<file path="src/rtl/adapter_from_bus_pkg.sv">
// Shared adapter types: the collect/drain state encoding and the 16-bit size
// carried alongside each word on the PipeInLength side.
package adapter_from_bus_pkg;

  typedef enum logic {
    COLLECT = 1'b0,
    DRAIN   = 1'b1
  } adapterState_t;

  localparam int SIZE_WIDTH = 16;

  typedef logic [SIZE_WIDTH-1:0] pipeSize_t;

  // Bit count of a word made of `beats` beats, truncated to the size field.
  function automatic pipeSize_t beatsToSize(input int beats, input int beatWidth);
    return pipeSize_t'(beats * beatWidth);
  endfunction

endpackage

</file>
<file path="src/rtl/adapter_from_bus.sv">
// Gathers owidth-bit bus beats (first beat in the MSBs) into one width-bit word
// and hands the word, with its valid bit count, to a PipeInLength consumer.
//
// Handshakes: a beat moves when in_enq__ENA is high on a rising CLK edge while
// in_enq__RDY is high; a word moves when out_enq__ENA and out_enq__RDY are both
// high on a rising CLK edge. Both ready/valid outputs come from the state
// register only, so neither depends combinationally on any input.
module adapter_from_bus
  import adapter_from_bus_pkg::*;
#(
  parameter int width  = 128,
  parameter int owidth = 32
) (
  input  logic              CLK,
  input  logic              RST,
  input  logic              in_enq__ENA,
  input  logic [owidth-1:0] in_enq_v,
  input  logic              in_enq_last,
  output logic              in_enq__RDY,
  output logic              out_enq__ENA,
  output logic [width-1:0]  out_enq_v,
  output pipeSize_t         out_enq_size,
  input  logic              out_enq__RDY,
  output logic              overflow,
  output adapterState_t     dbgState
);

  localparam int BEATS = width / owidth;
  localparam int CW    = $clog2(BEATS + 1);

  if ((width % owidth) != 0 || BEATS < 2 || width > 65535) begin : g_bad_params
    $error("adapter_from_bus: width must be a multiple of owidth, >= 2 beats, <= 65535 bits");
  end

  adapterState_t  state;
  logic [CW-1:0]  beatCnt;
  logic [width-1:0] buffer;
  pipeSize_t      sizeReg;
  logic           overflowReg;

  logic lastSlot;
  assign lastSlot = (beatCnt == CW'(BEATS - 1));

  always_ff @(posedge CLK or posedge RST) begin
    if (RST) begin
      state       <= COLLECT;
      beatCnt     <= '0;
      buffer      <= '0;
      sizeReg     <= '0;
      overflowReg <= 1'b0;
    end else begin
      case (state)
        COLLECT: begin
          if (in_enq__ENA) begin
            for (int k = 0; k < BEATS; k++) begin
              if (beatCnt == CW'(k)) begin
                buffer[width-1-k*owidth -: owidth] <= in_enq_v;
              end
            end
            beatCnt <= beatCnt + CW'(1);
            if (in_enq_last || lastSlot) begin
              state   <= DRAIN;
              sizeReg <= beatsToSize(int'(beatCnt) + 1, owidth);
              // A full buffer without last is a forced close; remember it.
              if (!in_enq_last) begin
                overflowReg <= 1'b1;
              end
            end
          end
        end
        DRAIN: begin
          // Beats offered here are protocol violations and are ignored.
          if (out_enq__RDY) begin
            state   <= COLLECT;
            beatCnt <= '0;
            buffer  <= '0;
            sizeReg <= '0;
          end
        end
        default: begin
          state <= COLLECT;
        end
      endcase
    end
  end

  assign in_enq__RDY  = (state == COLLECT);
  assign out_enq__ENA = (state == DRAIN);
  assign out_enq_v    = (state == DRAIN) ? buffer  : '0;
  assign out_enq_size = (state == DRAIN) ? sizeReg : '0;
  assign overflow     = overflowReg;
  assign dbgState     = state;

endmodule

</file>
<file path="config.mk">
export PLATFORM = asap7
export DESIGN_NAME = adapter_from_bus
export DESIGN_NICKNAME = d
export VERILOG_FILES = /design/src/rtl/adapter_from_bus_pkg.sv /design/src/rtl/adapter_from_bus.sv
export SDC_FILE = /design/constraint.sdc
export NUM_CORES = 1
export LEC_CHECK = 0
export ABC_AREA = 1
export BUFFER_PORTS_ARGS = -buffer_cell BUFx2_ASAP7_75t_R
export CORE_MARGIN = 1.2
export CORE_UTILIZATION = 50
export CORNER = TC
export CTS_CLUSTER_SIZE = 28
export DETAILED_ROUTE_END_ITERATION = 12
export HOLD_SLACK_MARGIN = 8.0
export MAX_ROUTING_LAYER = M5
export PLACE_DENSITY = 0.74
export SLEW_MARGIN = 10
export SYNTH_ARGS = -nofsm -noshare
export SYNTH_HDL_FRONTEND = slang
export SYNTH_SLANG_ARGS = --single-unit
export TNS_END_PERCENT = 30
</file>
<file path="constraint.sdc">
# times in ps, capacitances in fF
create_clock -name CLK -period 410 [get_ports CLK]
set_input_delay 41 -clock CLK [delete_from_list [all_inputs] [get_ports CLK]]
set_output_delay 41 -clock CLK [all_outputs]
set_load 2 [all_outputs]
</file>
Word-level counts from Yosys, hierarchy flattened
Cells that the tools add are included.
- bits in registers: 149
- latch bits: 0
- bits in writable memories: 0
- bits in read-only memories: 0
- output and inout port bits: 148
- word-level logic and storage cells: 51
- memories kept: 0
- add/subtract/negate cells: 2
- multipliers: 0
- divide/modulo/power cells: 0
- order comparisons: 0
- eq/ne operators: 10
- shifts and indexed selects: 0
- mux-type cells: 20
- bitwise operators: 2
- reductions and logical operators: 9
- operators with widths (kind ; count):
    two-way mux 128 bit ; 3
    case mux 128 bit (2 select lines) ; 1
    two-way mux 32 bit ; 4
    two-way mux 16 bit ; 4
    case mux 16 bit (2 select lines) ; 1
    AND reduction 3 bit ; 5
    inequality test 2 x 1 -> 1 bit (second input constant) ; 5
    equality test 3 x 2 -> 1 bit (second input constant) ; 2
    two-way mux 3 bit ; 2
    case mux 3 bit (2 select lines) ; 1
    adder 3 x 1 -> 4 bit (second input constant) ; 1
    inequality test 2 bit (second input constant) ; 2
    AND reduction 4 bit ; 1
    adder 3 x 1 -> 3 bit (second input constant) ; 1
    equality test 3 x 1 -> 1 bit (second input constant) ; 1
    zero test 3 bit ; 1
    two-way mux 1 bit ; 3
    NOT 1 bit ; 2
    case mux 1 bit (2 select lines) ; 1
    AND reduction 2 bit ; 1
    logical OR 1 bit ; 1

Longest topological paths before layout
Gate-level depths: netlist (run 1).
- word-level depth: 5
- mapped depth: 8
- mapped depth without buffers: 6

Worst setup path after synthesis (run 1)
Ideal clock, no wire load.
- path kind: reg-to-reg
- start point: reg state, in the netlist dbgState
- end point: reg buffer[106]
- setup time: 23.9 ps
- data arrival time: 228.5 ps
- required time: 386.1 ps
- path slack: 157.6 ps
- cell stages (with the launch flop): 9
- clock period less this slack: 252.4 ps
- cells stage by stage: DFFASRHQNx1 > BUFx6f > NAND2x2 > NOR2x2 > AOI21x1 > BUFx6f > BUFx12f > NAND2x2 > OAI21x1
- cells in the longest elaborated chain, start to end: 3
- ends and longest elaborated chain (item ; line ; RTL):
    start, declared ; adapter_from_bus.sv:35 ; adapterState_t state;
    start signal, assigned ; adapter_from_bus.sv:46 ; state <= COLLECT;
    start signal, assigned ; adapter_from_bus.sv:62 ; state <= DRAIN;
    start signal, assigned ; adapter_from_bus.sv:74 ; state <= COLLECT;
    NOT 1 bit ; - ;
    inequality test 2 x 1 -> 1 bit (no source line) / inequality test 2 bit (equally long branches) ; - ;
    AND reduction 3 bit (no source line) ; - ;
    end signal, assigned by index ; adapter_from_bus.sv:57 ; buffer[width-1-k*owidth -: owidth] <= in_enq_v;
    end, declared ; adapter_from_bus.sv:37 ; logic [width-1:0] buffer;
Several ways; a longest one is shown, not always the timed one.
A chain may end at the register's enable or synchronous reset.

Worst setup path after layout (run 1)
- start point: reg state, in the netlist dbgState
- end point: out out_enq_v[86]
- cells in the longest elaborated chain, start to end: 1
- ends and longest elaborated chain (item ; line ; RTL):
    two-way mux 128 bit ; adapter_from_bus.sv:89 ; assign out_enq_v = (state == DRAIN) ? buffer : '0;
    end, declared ; adapter_from_bus.sv:21 ; output logic [width-1:0] out_enq_v,
Every way passes these cells.

==> metrics.txt, run 1 <==
CTS max path bufs=2; Pwr per Cell Area=~14000 nW/um^2; clk slew on worst S/H paths=16 ps; CTS Buf Count=17; root buf cell=BUFx4; H-tree Lvls=4; # diodes=0; Required @ worst endpoint=369 ps; Max-Cap Viols=0; clock power share=0.216; Combinational Power Share=0.397; largest net degree at the start of global routing=119; Area contributors post-synth=DFFASRHQNx1, NOR2x1, OAI21x1, OR3x1, OAI22x1; Core ar.=209.4 sq um; final period utilization=0.9975; Total Power Consumption=1.893 mW; status=complete, no violations; GRT overflow=0; FMAX=about 2400 MHz; CTS sink count=137; initial core utilization=0.5158; first-pass GRT wire length=3667 um; top_reg_cell synth=DFFASRHQNx1; die width=17.10 um; Reg power frac=0.387; Final Util=0.6460; Leak=96.36 nW; switching share of power=0.4274; final WL=approximately 2300 um; Psw=809.3 uW; worst path arrival time=368 ps; layout net count=1109; Worst Skew=4.809 ps; Fin. Hold Viols=0; Internal=around 1.1 mW; register area share after synthesis=0.4808; Slew Viols, Final=0; Worst Reg-to-Reg Cells=5; crit-path max FO=73; Syn Area/Cell=about 0.15 sq um; FF-to-FF Start=dbgState; flop2flop setup slack=75 ps; worst-skew pair later-pin latency=roughly 83 ps; reg2reg end=buffer[52]; vias in the first global route=7131; endpoints failing setup=0; WHS=11.77 ps; Residual DRC=0; Max rail drop VDD=3.916 mV; WL M2=872 um; HP Start=in_enq_v[30]; top-area cell type share of the netlist area=0.4808; crit start category=flip-flop; drt first pass iters=4; DP Wirelength=1632 um; GRT Total Usage=0.1285; Hold Path Sink=buffer[30]; port bufs=172; RSZ-0062 raised after global routing=no; die height=roughly 17 um; Iteration-0 DRC Markers=168; Final Wtd Congestion=0.5588; DR WL/cell=1.961 um; cell taking the most area after synthesis=DFFASRHQNx1; minimum clock period=409.0 ps; IO Pins=185; Post-Synthesis Cells=slightly above 700; CTS tree=done; launch point of the critical path=dbgState; Hold Crit Depth=5; share of layout cells above drive strength 1=0.3041; crit path kind=flip-flop to primary output; M4 WL=236 um; Vias=7676; slew at the pin closest to its max-slew limit=229.4 ps; Final ANT Viol Nets=0; ys async rst share=1.000; vias per cell=between 6 and 7; synth warn=1; #FFs+latches synth=~140; final setup TNS=0 ps; Area growth, synth to finish=25.24%; Die ar.=between 200 and 300 sq um; std cell rows=53; Netlist cell types=25; M3 wire len=1120 um; Post-Synthesis Cell Area=around 110 sq um; kind of end point of the critical path=primary output; Max-slew headroom=0.2832; worst min path class=input port to flip-flop
## cell usage in the layout, fill, tap and decap left out
cell type	n
NAND3x1	1
AO221x1	1
NOR2x2	3
TIEHIx1	137
AO21x2	2
OA21x2	1
BUFx10	22
AO21x1	3
OAI22x1	32
BUFx8	2
AND2x2	2
INVx4	3
INVx6	1
BUFx4	1
NOR2x1	141
TIELOx1	12
OR3x1	64
BUFx6f	4
BUFx24	1
BUFx2	244
BUFx12	1
NAND2x2	30
AND3x1	2
NAND2x1	38
INVx1	77
AOI21x1	7
INVx2	2
OAI21x1	99
INVx3	3
INVx5	1
NOR3x1	4
DFFASRHQNx1	137
BUFx3	7
## sequential cells by signal, indices dropped and copies added (netlist names)
| name | cells |
|---|---|
| sizeReg | 4 |
| beatCnt | 3 |
| buffer | 128 |
| overflow | 1 |
| dbgState | 1 |
## worst max path at each step
stage | to | slack (ps) | depth (start not counted)
after floorplan | buffer[106] | 158 | 8
after global placement | sizeReg[6] | 88 | 5
after detailed placement | sizeReg[7] | 83 | 5
after CTS | out_enq_v[46] | 12 | 3
after global routing | out_enq_v[86] | 1 | 4
final | out_enq_v[86] | 1 | 4
## cell families after synthesis
kind of cell,share of synthesized area
buf+inv,0.1024
simple gates,0.2520
other cells,0.0008098
flops,0.4808
compound gates,0.1640
## Yosys cell counts (7+ instances only)
cell type / n
INVx1: 78
BUFx12f: 9
OR3x1: 64
NOR2x1: 141
NAND2x2: 30
NAND2x1: 38
BUFx6f: 7
OAI22x1: 32
OAI21x1: 99
AOI21x1: 7
BUFx2: 47
DFFASRHQNx1: 137
## stage by stage
step           instance area (sq um)  std cells  setup WS, ps
2_1_floorplan                  114.5        866         157.6
3_3_place_gp                   124.1       1086         88.35
3_5_place_dp                   124.1       1086         83.39
4_1_cts                        134.7       1188         11.57
5_1_grt                        135.3       1191         1.430
6_report                       135.3       1191         1.028
## layout make-up
cell class | instances | area (sq um)
fill | 1131 | 74.12
sequential | 137 | 51.93
multi-input combinational | 430 | 44.96
timing repair buffer | 257 | 19.79
tie | 149 | 6.517
clock buffer | 25 | 4.811
inverter | 80 | 3.572
tap | 106 | 3.091
clock inverter | 7 | 0.6124
## power groups by stage
| stage | sequential [mW] | combinational (mW) | clock (mW) |
|---|---|---|---|
| 3_3_place_gp | 0.741 | 0.726 | 0 |
| 6_report | 0.733 | 0.751 | 0.409 |
| 5_1_grt | 0.743 | 0.792 | 0.425 |
| 3_5_place_dp | 0.741 | 0.735 | 0 |
| 4_1_cts | 0.734 | 0.746 | 0.412 |
| 2_1_floorplan | 0.711 | 0.676 | 0 |
## worst max-delay path, stage by stage, from the launching register on
cell,delay (ps)
DFFASRHQNx1,77
BUFx12,48
BUFx24,46
NOR2x1,30
BUFx2,29
## routing by layer
| metal | share of wire | GRT usage | vias to the layer above |
|---|---|---|---|
| M1 | - | - | 2823 |
| M2 | 0.37 | 0.2319 | 4222 |
| M3 | 0.48 | 0.1929 | 507 |
| M4 | 0.10 | 0.02882 | 124 |
| M5 | 0.045 | 0.03132 | 0 |
| M6 | 0 | - | 0 |
| M7 | 0 | - | - |
## timing repair
action                                  CTS  global route
endpoints found under the setup margin    0            58
resized for setup                         0             1
endpoints found under the hold margin   191             1
setup buffers                             0             1
hold buffers                             70             1
No activity file was read; power rests on OpenSTA's default activity.
==> run 2, diff against run 1 <==
BUFFER_PORTS_ARGS = -buffer_cell BUFx4_ASAP7_75t_R   (was -buffer_cell BUFx2_ASAP7_75t_R)
==> run 2 against run 1 <==
Effect of this change: the run now ends with slew limit, setup timing unresolved; clock skew increased by 0.95 ps; non-clock buffer count increased by 6; highest routed layer unchanged; largest power group unchanged; total power increased by 0.62%; first-iteration DRC count decreased by 7.1%; sequential cell count unchanged; global-route usage increased by 0.13 points; via count decreased by 0.40%.
==> metrics.txt, run 2 (same netlist as run 1, synthesis figures left out) <==
root buf cell=BUFx4; worst path arrival time=427 ps; Finished Layout Cells=between 1000 and 1500; Max rail drop VDD=7.163 mV; Vias=7645; minimum clock period=467.5 ps; share of layout cells above drive strength 1=0.3080; vias in the first global route=7069; Iteration-0 DRC Markers=156; Final ANT Viol Nets=0; DR WL/cell=1.974 um; die width=17.10 um; failing checks=slew limit, setup timing; design area=140.0 sq um; clock power share=0.199; vias per cell=6.387; Core ar.=209.4 sq um; Slew Viols, Final=33; Post-DP Area=about 130 sq um; kind of end point of the critical path=primary output; RSZ-0062 raised after global routing=no; Combinational Power Share=0.415; port bufs=172; flop2flop setup slack=14 ps; Max-Cap Viols=0; layout net count=1115; first-pass GRT wire length=3713 um; Fin. Hold Viols=0; most common cell after layout, fill and taps aside=BUFx4; final period utilization=1.140; final WL=2363 um; Worst Skew=5.758 ps; most frequent cells in the layout=BUFx4, NOR2x1, DFFASRHQNx1, TIEHIx1, OAI21x1; CTS Buf Count=17; Die ar.=292.3 sq um; switching share of power=0.4311; slew at the pin closest to its max-slew limit=roughly 350 ps; WHS=between 10 and 15 ps; drt first pass iters=4; Final Util=0.6685; Psw=821.2 uW; Area growth, synth to finish=29.59%; Filler Cells Inserted=around 1100; DP Wirelength=1642 um; worst min path class=input port to flip-flop; largest net degree at the start of global routing=151; CTS tree=done; GRT overflow=0; die height=17.10 um; IO Pins=185; initial core utilization=0.5158; std cell rows=53; largest reg by FF count=buffer; endpoints failing setup=57; Top Registers=buffer: 128 flops, sizeReg: 4 flops, beatCnt: 3 flops; min setup slack post-route=-57.50 ps; crit-path max FO=150; worst-skew pair later-pin latency=around 84 ps; Pwr per Cell Area=13610 nW/um^2; Inst Count DP=approximately 1100; max FFs per register=128; status=complete, but fails checks; CTS sink count=137; Internal=approximately 1.1 mW; clk slew on worst S/H paths=~16 ps; # diodes=0; Reg power frac=0.386; Residual DRC=0; Required @ worst endpoint=369 ps; crit path kind=flip-flop to primary output; FMAX=between 2000 and 2500 MHz; GRT Total Usage=0.1298; H-tree Lvls=4; Leak=109.3 nW; crit start category=flip-flop; Final Wtd Congestion=0.5816; CTS max path bufs=2; Max-slew headroom=-0.08016
run 2: stage by stage:
stage | worst slack, ps | setup TNS, ps | power [mW]
final | -57.50 | -2191 | 1.905
after global routing | 14.18 | 0 | 1.971
after CTS | 10.59 | 0 | 1.903
after detailed placement | 86.05 | 0 | 1.517
after global placement | 85.76 | 0 | 1.509
after floorplan | 157.6 | 0 | 1.387
run 2: layout make-up:
| type | count | area (sq um) | area share |
|---|---|---|---|
| sequential | 137 | 51.93 | 0.3710 |
| tap | 106 | 3.091 | 0.02208 |
| inverter | 80 | 3.572 | 0.02552 |
| tie | 149 | 6.517 | 0.04656 |
| clock inverter | 12 | 1.137 | 0.008124 |
| clock buffer | 20 | 3.791 | 0.02708 |
| timing repair buffer | 263 | 24.98 | 0.1784 |
| multi-input combinational | 430 | 44.96 | 0.3212 |
run 2: routing by layer:
| layer | routed length, um | global-route usage | vias up | share of wire |
|---|---|---|---|---|
| M1 | - | - | 2835 | - |
| M3 | 1152 | 0.1942 | 456 | 0.49 |
| M4 | 220 | 0.03100 | 116 | 0.093 |
| M2 | 893 | 0.2355 | 4238 | 0.38 |
| M6 | 0 | - | 0 | 0 |
| M5 | 97 | 0.02920 | 0 | 0.041 |
| M7 | 0 | - | - | 0 |
run 2: path summary, 6_finish.rpt:
check / start / to / depth (start not counted)
setup / recovery: dbgState / out_enq_v[88] / 3
hold / removal: in_enq_v[8] / buffer[104] / 4
setup reg to reg: dbgState / buffer[52] / 4
hold reg to reg: buffer[21] / buffer[21] / 1
max in group asynchronous: RST / buffer[1] / 5
min in group asynchronous: RST / buffer[55] / 4
run 2: power groups by stage:
stage	Sequential, mW	Clock (mW)	Combinational (mW)
2_1_floorplan	0.711	0	0.676
3_3_place_gp	0.743	0	0.766
3_5_place_dp	0.744	0	0.774
4_1_cts	0.736	0.380	0.787
5_1_grt	0.746	0.393	0.831
6_report	0.735	0.379	0.791
run 2: repair_timing:
item | 4_1_cts | 5_1_grt
hold buffers | 70 | 7
pin swaps | 0 | 0
setup buffers | 0 | 2
hold endpoints to repair | 125 | 10
resized for setup | 1 | 3
setup endpoints to repair | 45 | 86
run 2: critical path, stage by stage (launching register included):
cell,delay [ps]
DFFASRHQNx1,88
BUFx24,57
NOR2x1,47
BUFx4,42
==> run 3, diff against run 2 <==
BUFFER_PORTS_ARGS = unset   (was -buffer_cell BUFx4_ASAP7_75t_R)
CORE_UTILIZATION = 57   (was 50)
DONT_BUFFER_PORTS = 1   (was unset)
==> run 3 against run 2 <==
Effect of this change: total power decreased by 2.6%; sequential cell count did not move; critical path type unchanged; sequential share of layout area increased by 3.0 points; first-iteration DRC count increased by 15%; clock-buffer cell count rose by 9; die area decreased by 11%; via count is 1.5% lower; routed wire length rose by 2.1%; largest cell class unchanged; core utilization rose by 3.1 points; clock skew is 0.35 ps lower; the flow finishes with violations (setup timing).
==> metrics.txt, run 3 (same netlist as run 1, synthesis figures left out) <==
slew at the pin closest to its max-slew limit=approximately 270 ps; IO Pins=185; Hold Crit Depth=4; Residual DRC=0; first-pass GRT wire length=approximately 3800 um; die height=16.17 um; kind of end point of the critical path=primary output; crit start category=flip-flop; initial core utilization=0.5834; # diodes=0; postcts setup bufs=0; crit-path max FO=roughly 130; endpoints failing setup=18; RSZ-0062 raised after global routing=no; clk slew on worst S/H paths=15 ps; most common cell after layout, fill and taps aside=BUFx2; most frequent cells in the layout=BUFx2, NOR2x1, DFFASRHQNx1, TIEHIx1, OAI21x1; Post-DP Area=111.4 sq um; final period utilization=1.010; vias per cell=6.763; Leak=85.01 nW; Max-slew headroom=0.1649; flop2flop setup slack=between 50 and 60 ps; min setup slack post-route=-4.024 ps; worst path arrival time=373 ps; Vias=approximately 7500; Top delay family on crit path=flip-flops; Finished Layout Cells=between 1000 and 1500; Core ar.=185.2 sq um; Pwr per Cell Area=approximately 14000 nW/um^2; failing checks=setup timing; Max rail drop VDD=between 7 and 8 mV; FF-to-FF Start=dbgState; Inst Count DP=909; Final Wtd Congestion=0.5794; Worst Reg-to-Reg Cells=4; Area growth, synth to finish=19.96%; CTS sink count=137; status=complete, but fails checks; std cell rows=50; drt first pass iters=4; GRT Total Usage=0.1468; max FFs per register=between 100 and 150; die width=between 15 and 20 um; crit path cell chain=BUFx12f -> NOR2x1; DR WL/cell=approximately 2.2 um; largest reg by FF count=buffer; Total Power Consumption=1.855 mW; port bufs=0; Required @ worst endpoint=369 ps; DP Wirelength=between 1500 and 2000 um; CP bufs+invs=1; worst min path class=input port to flip-flop; CTS Buf Count=17; share of layout cells above drive strength 1=0.2557; worst-skew pair later-pin latency=83 ps; pre-CTS WS=93.68 ps; Die ar.=roughly 260 sq um; CTS tree=done; root buf cell=BUFx4; GRT overflow=0; Hold Path Sink=beatCnt[2]; design area=129.6 sq um; Slew Viols, Final=0; HP Start=in_enq__ENA; crit-path max cell delay=around 94 ps; largest net degree at the start of global routing=134; Fin. Hold Viols=0; final WL=approximately 2400 um; reg2reg end=buffer[87]; CTS max path bufs=2; vias in the first global route=7286; Worst Skew=about 5.4 ps; Top Registers=buffer: 128 flops, sizeReg: 4 flops, beatCnt: 3 flops; Final ANT Viol Nets=0; H-tree Lvls=4; minimum clock period=414.0 ps; crit path kind=flip-flop to primary output; critical path's slowest cell=DFFASRHQNx1; layout net count=slightly above 1000; FMAX=2415 MHz; Iteration-0 DRC Markers=~180; Max-Cap Viols=0
## run 3: changes by cell type in the layout (fill, tap and decap cells not counted), moves of 3 or more
cell    previous run  this run
BUFx2             78       175
BUFx4            173         1
INVx6              3         0
BUFx10            16        20
BUFx8              2         5
## run 3: power breakdown
group	internal (mW)	leakage [nW]	switching, mW	total [mW]
Sequential	0.572	21.0	0.163	0.735
Clock	0.256	7.79	0.152	0.407
Combinational	0.232	56.3	0.480	0.712
## run 3: final cells by class
| cell class | count | area, sq um |
|---|---|---|
| inverters | 80 | 3.572 |
| repair buffers | 185 | 14.19 |
| multi-input cells | 430 | 45.02 |
| clock buffers | 29 | 5.176 |
| fillers | 883 | 55.58 |
| flip-flops and latches | 137 | 51.93 |
| tie cells | 149 | 6.517 |
| well taps | 100 | 2.916 |
| clock inverters | 3 | 0.2624 |
## run 3: worst max-delay path by stage
stage,startpoint,end,slack [ps],cells past startpoint
after global routing,dbgState,out_enq_v[54],2,2
after CTS,dbgState,out_enq_v[26],33,2
after detailed placement,dbgState,sizeReg[8],94,5
final,dbgState,out_enq_v[54],-4,2
after floorplan,dbgState,buffer[106],158,8
after global placement,dbgState,sizeReg[7],97,5
## run 3: worst register-to-register path, stage delays in order (launching register included)
cell and delay [ps]:
DFFASRHQNx1 94, BUFx12f 55, NAND2x1 148, OR3x1 33
OAI21x1 12
## run 3: timing repair
item                                    CTS  global route
hold buffers                            171             1
endpoints found under the setup margin    0            36
endpoints found under the hold margin   206             4
## run 3: through the flow
stage	util	setup TNS, ps	hold slack (ps)
finish	0.6998	-34.00	16.33
floorplan	-	0	37.37
global route	0.6998	0	13.58
CTS	0.6988	0	10.80
detailed placement	0.6016	0	37.85
global placement	0.6016	0	37.79
## run 3: metal layers
layer  wire length (um)  vias to the layer above  GRT usage
M2                  798                     4168     0.2367
M6                    0                        0          -
M1                    -                     2679          -
M7                    0                        -          -
M3                 1236                      559     0.2353
M5                  116                        0    0.03777
M4                  260                      121    0.04243
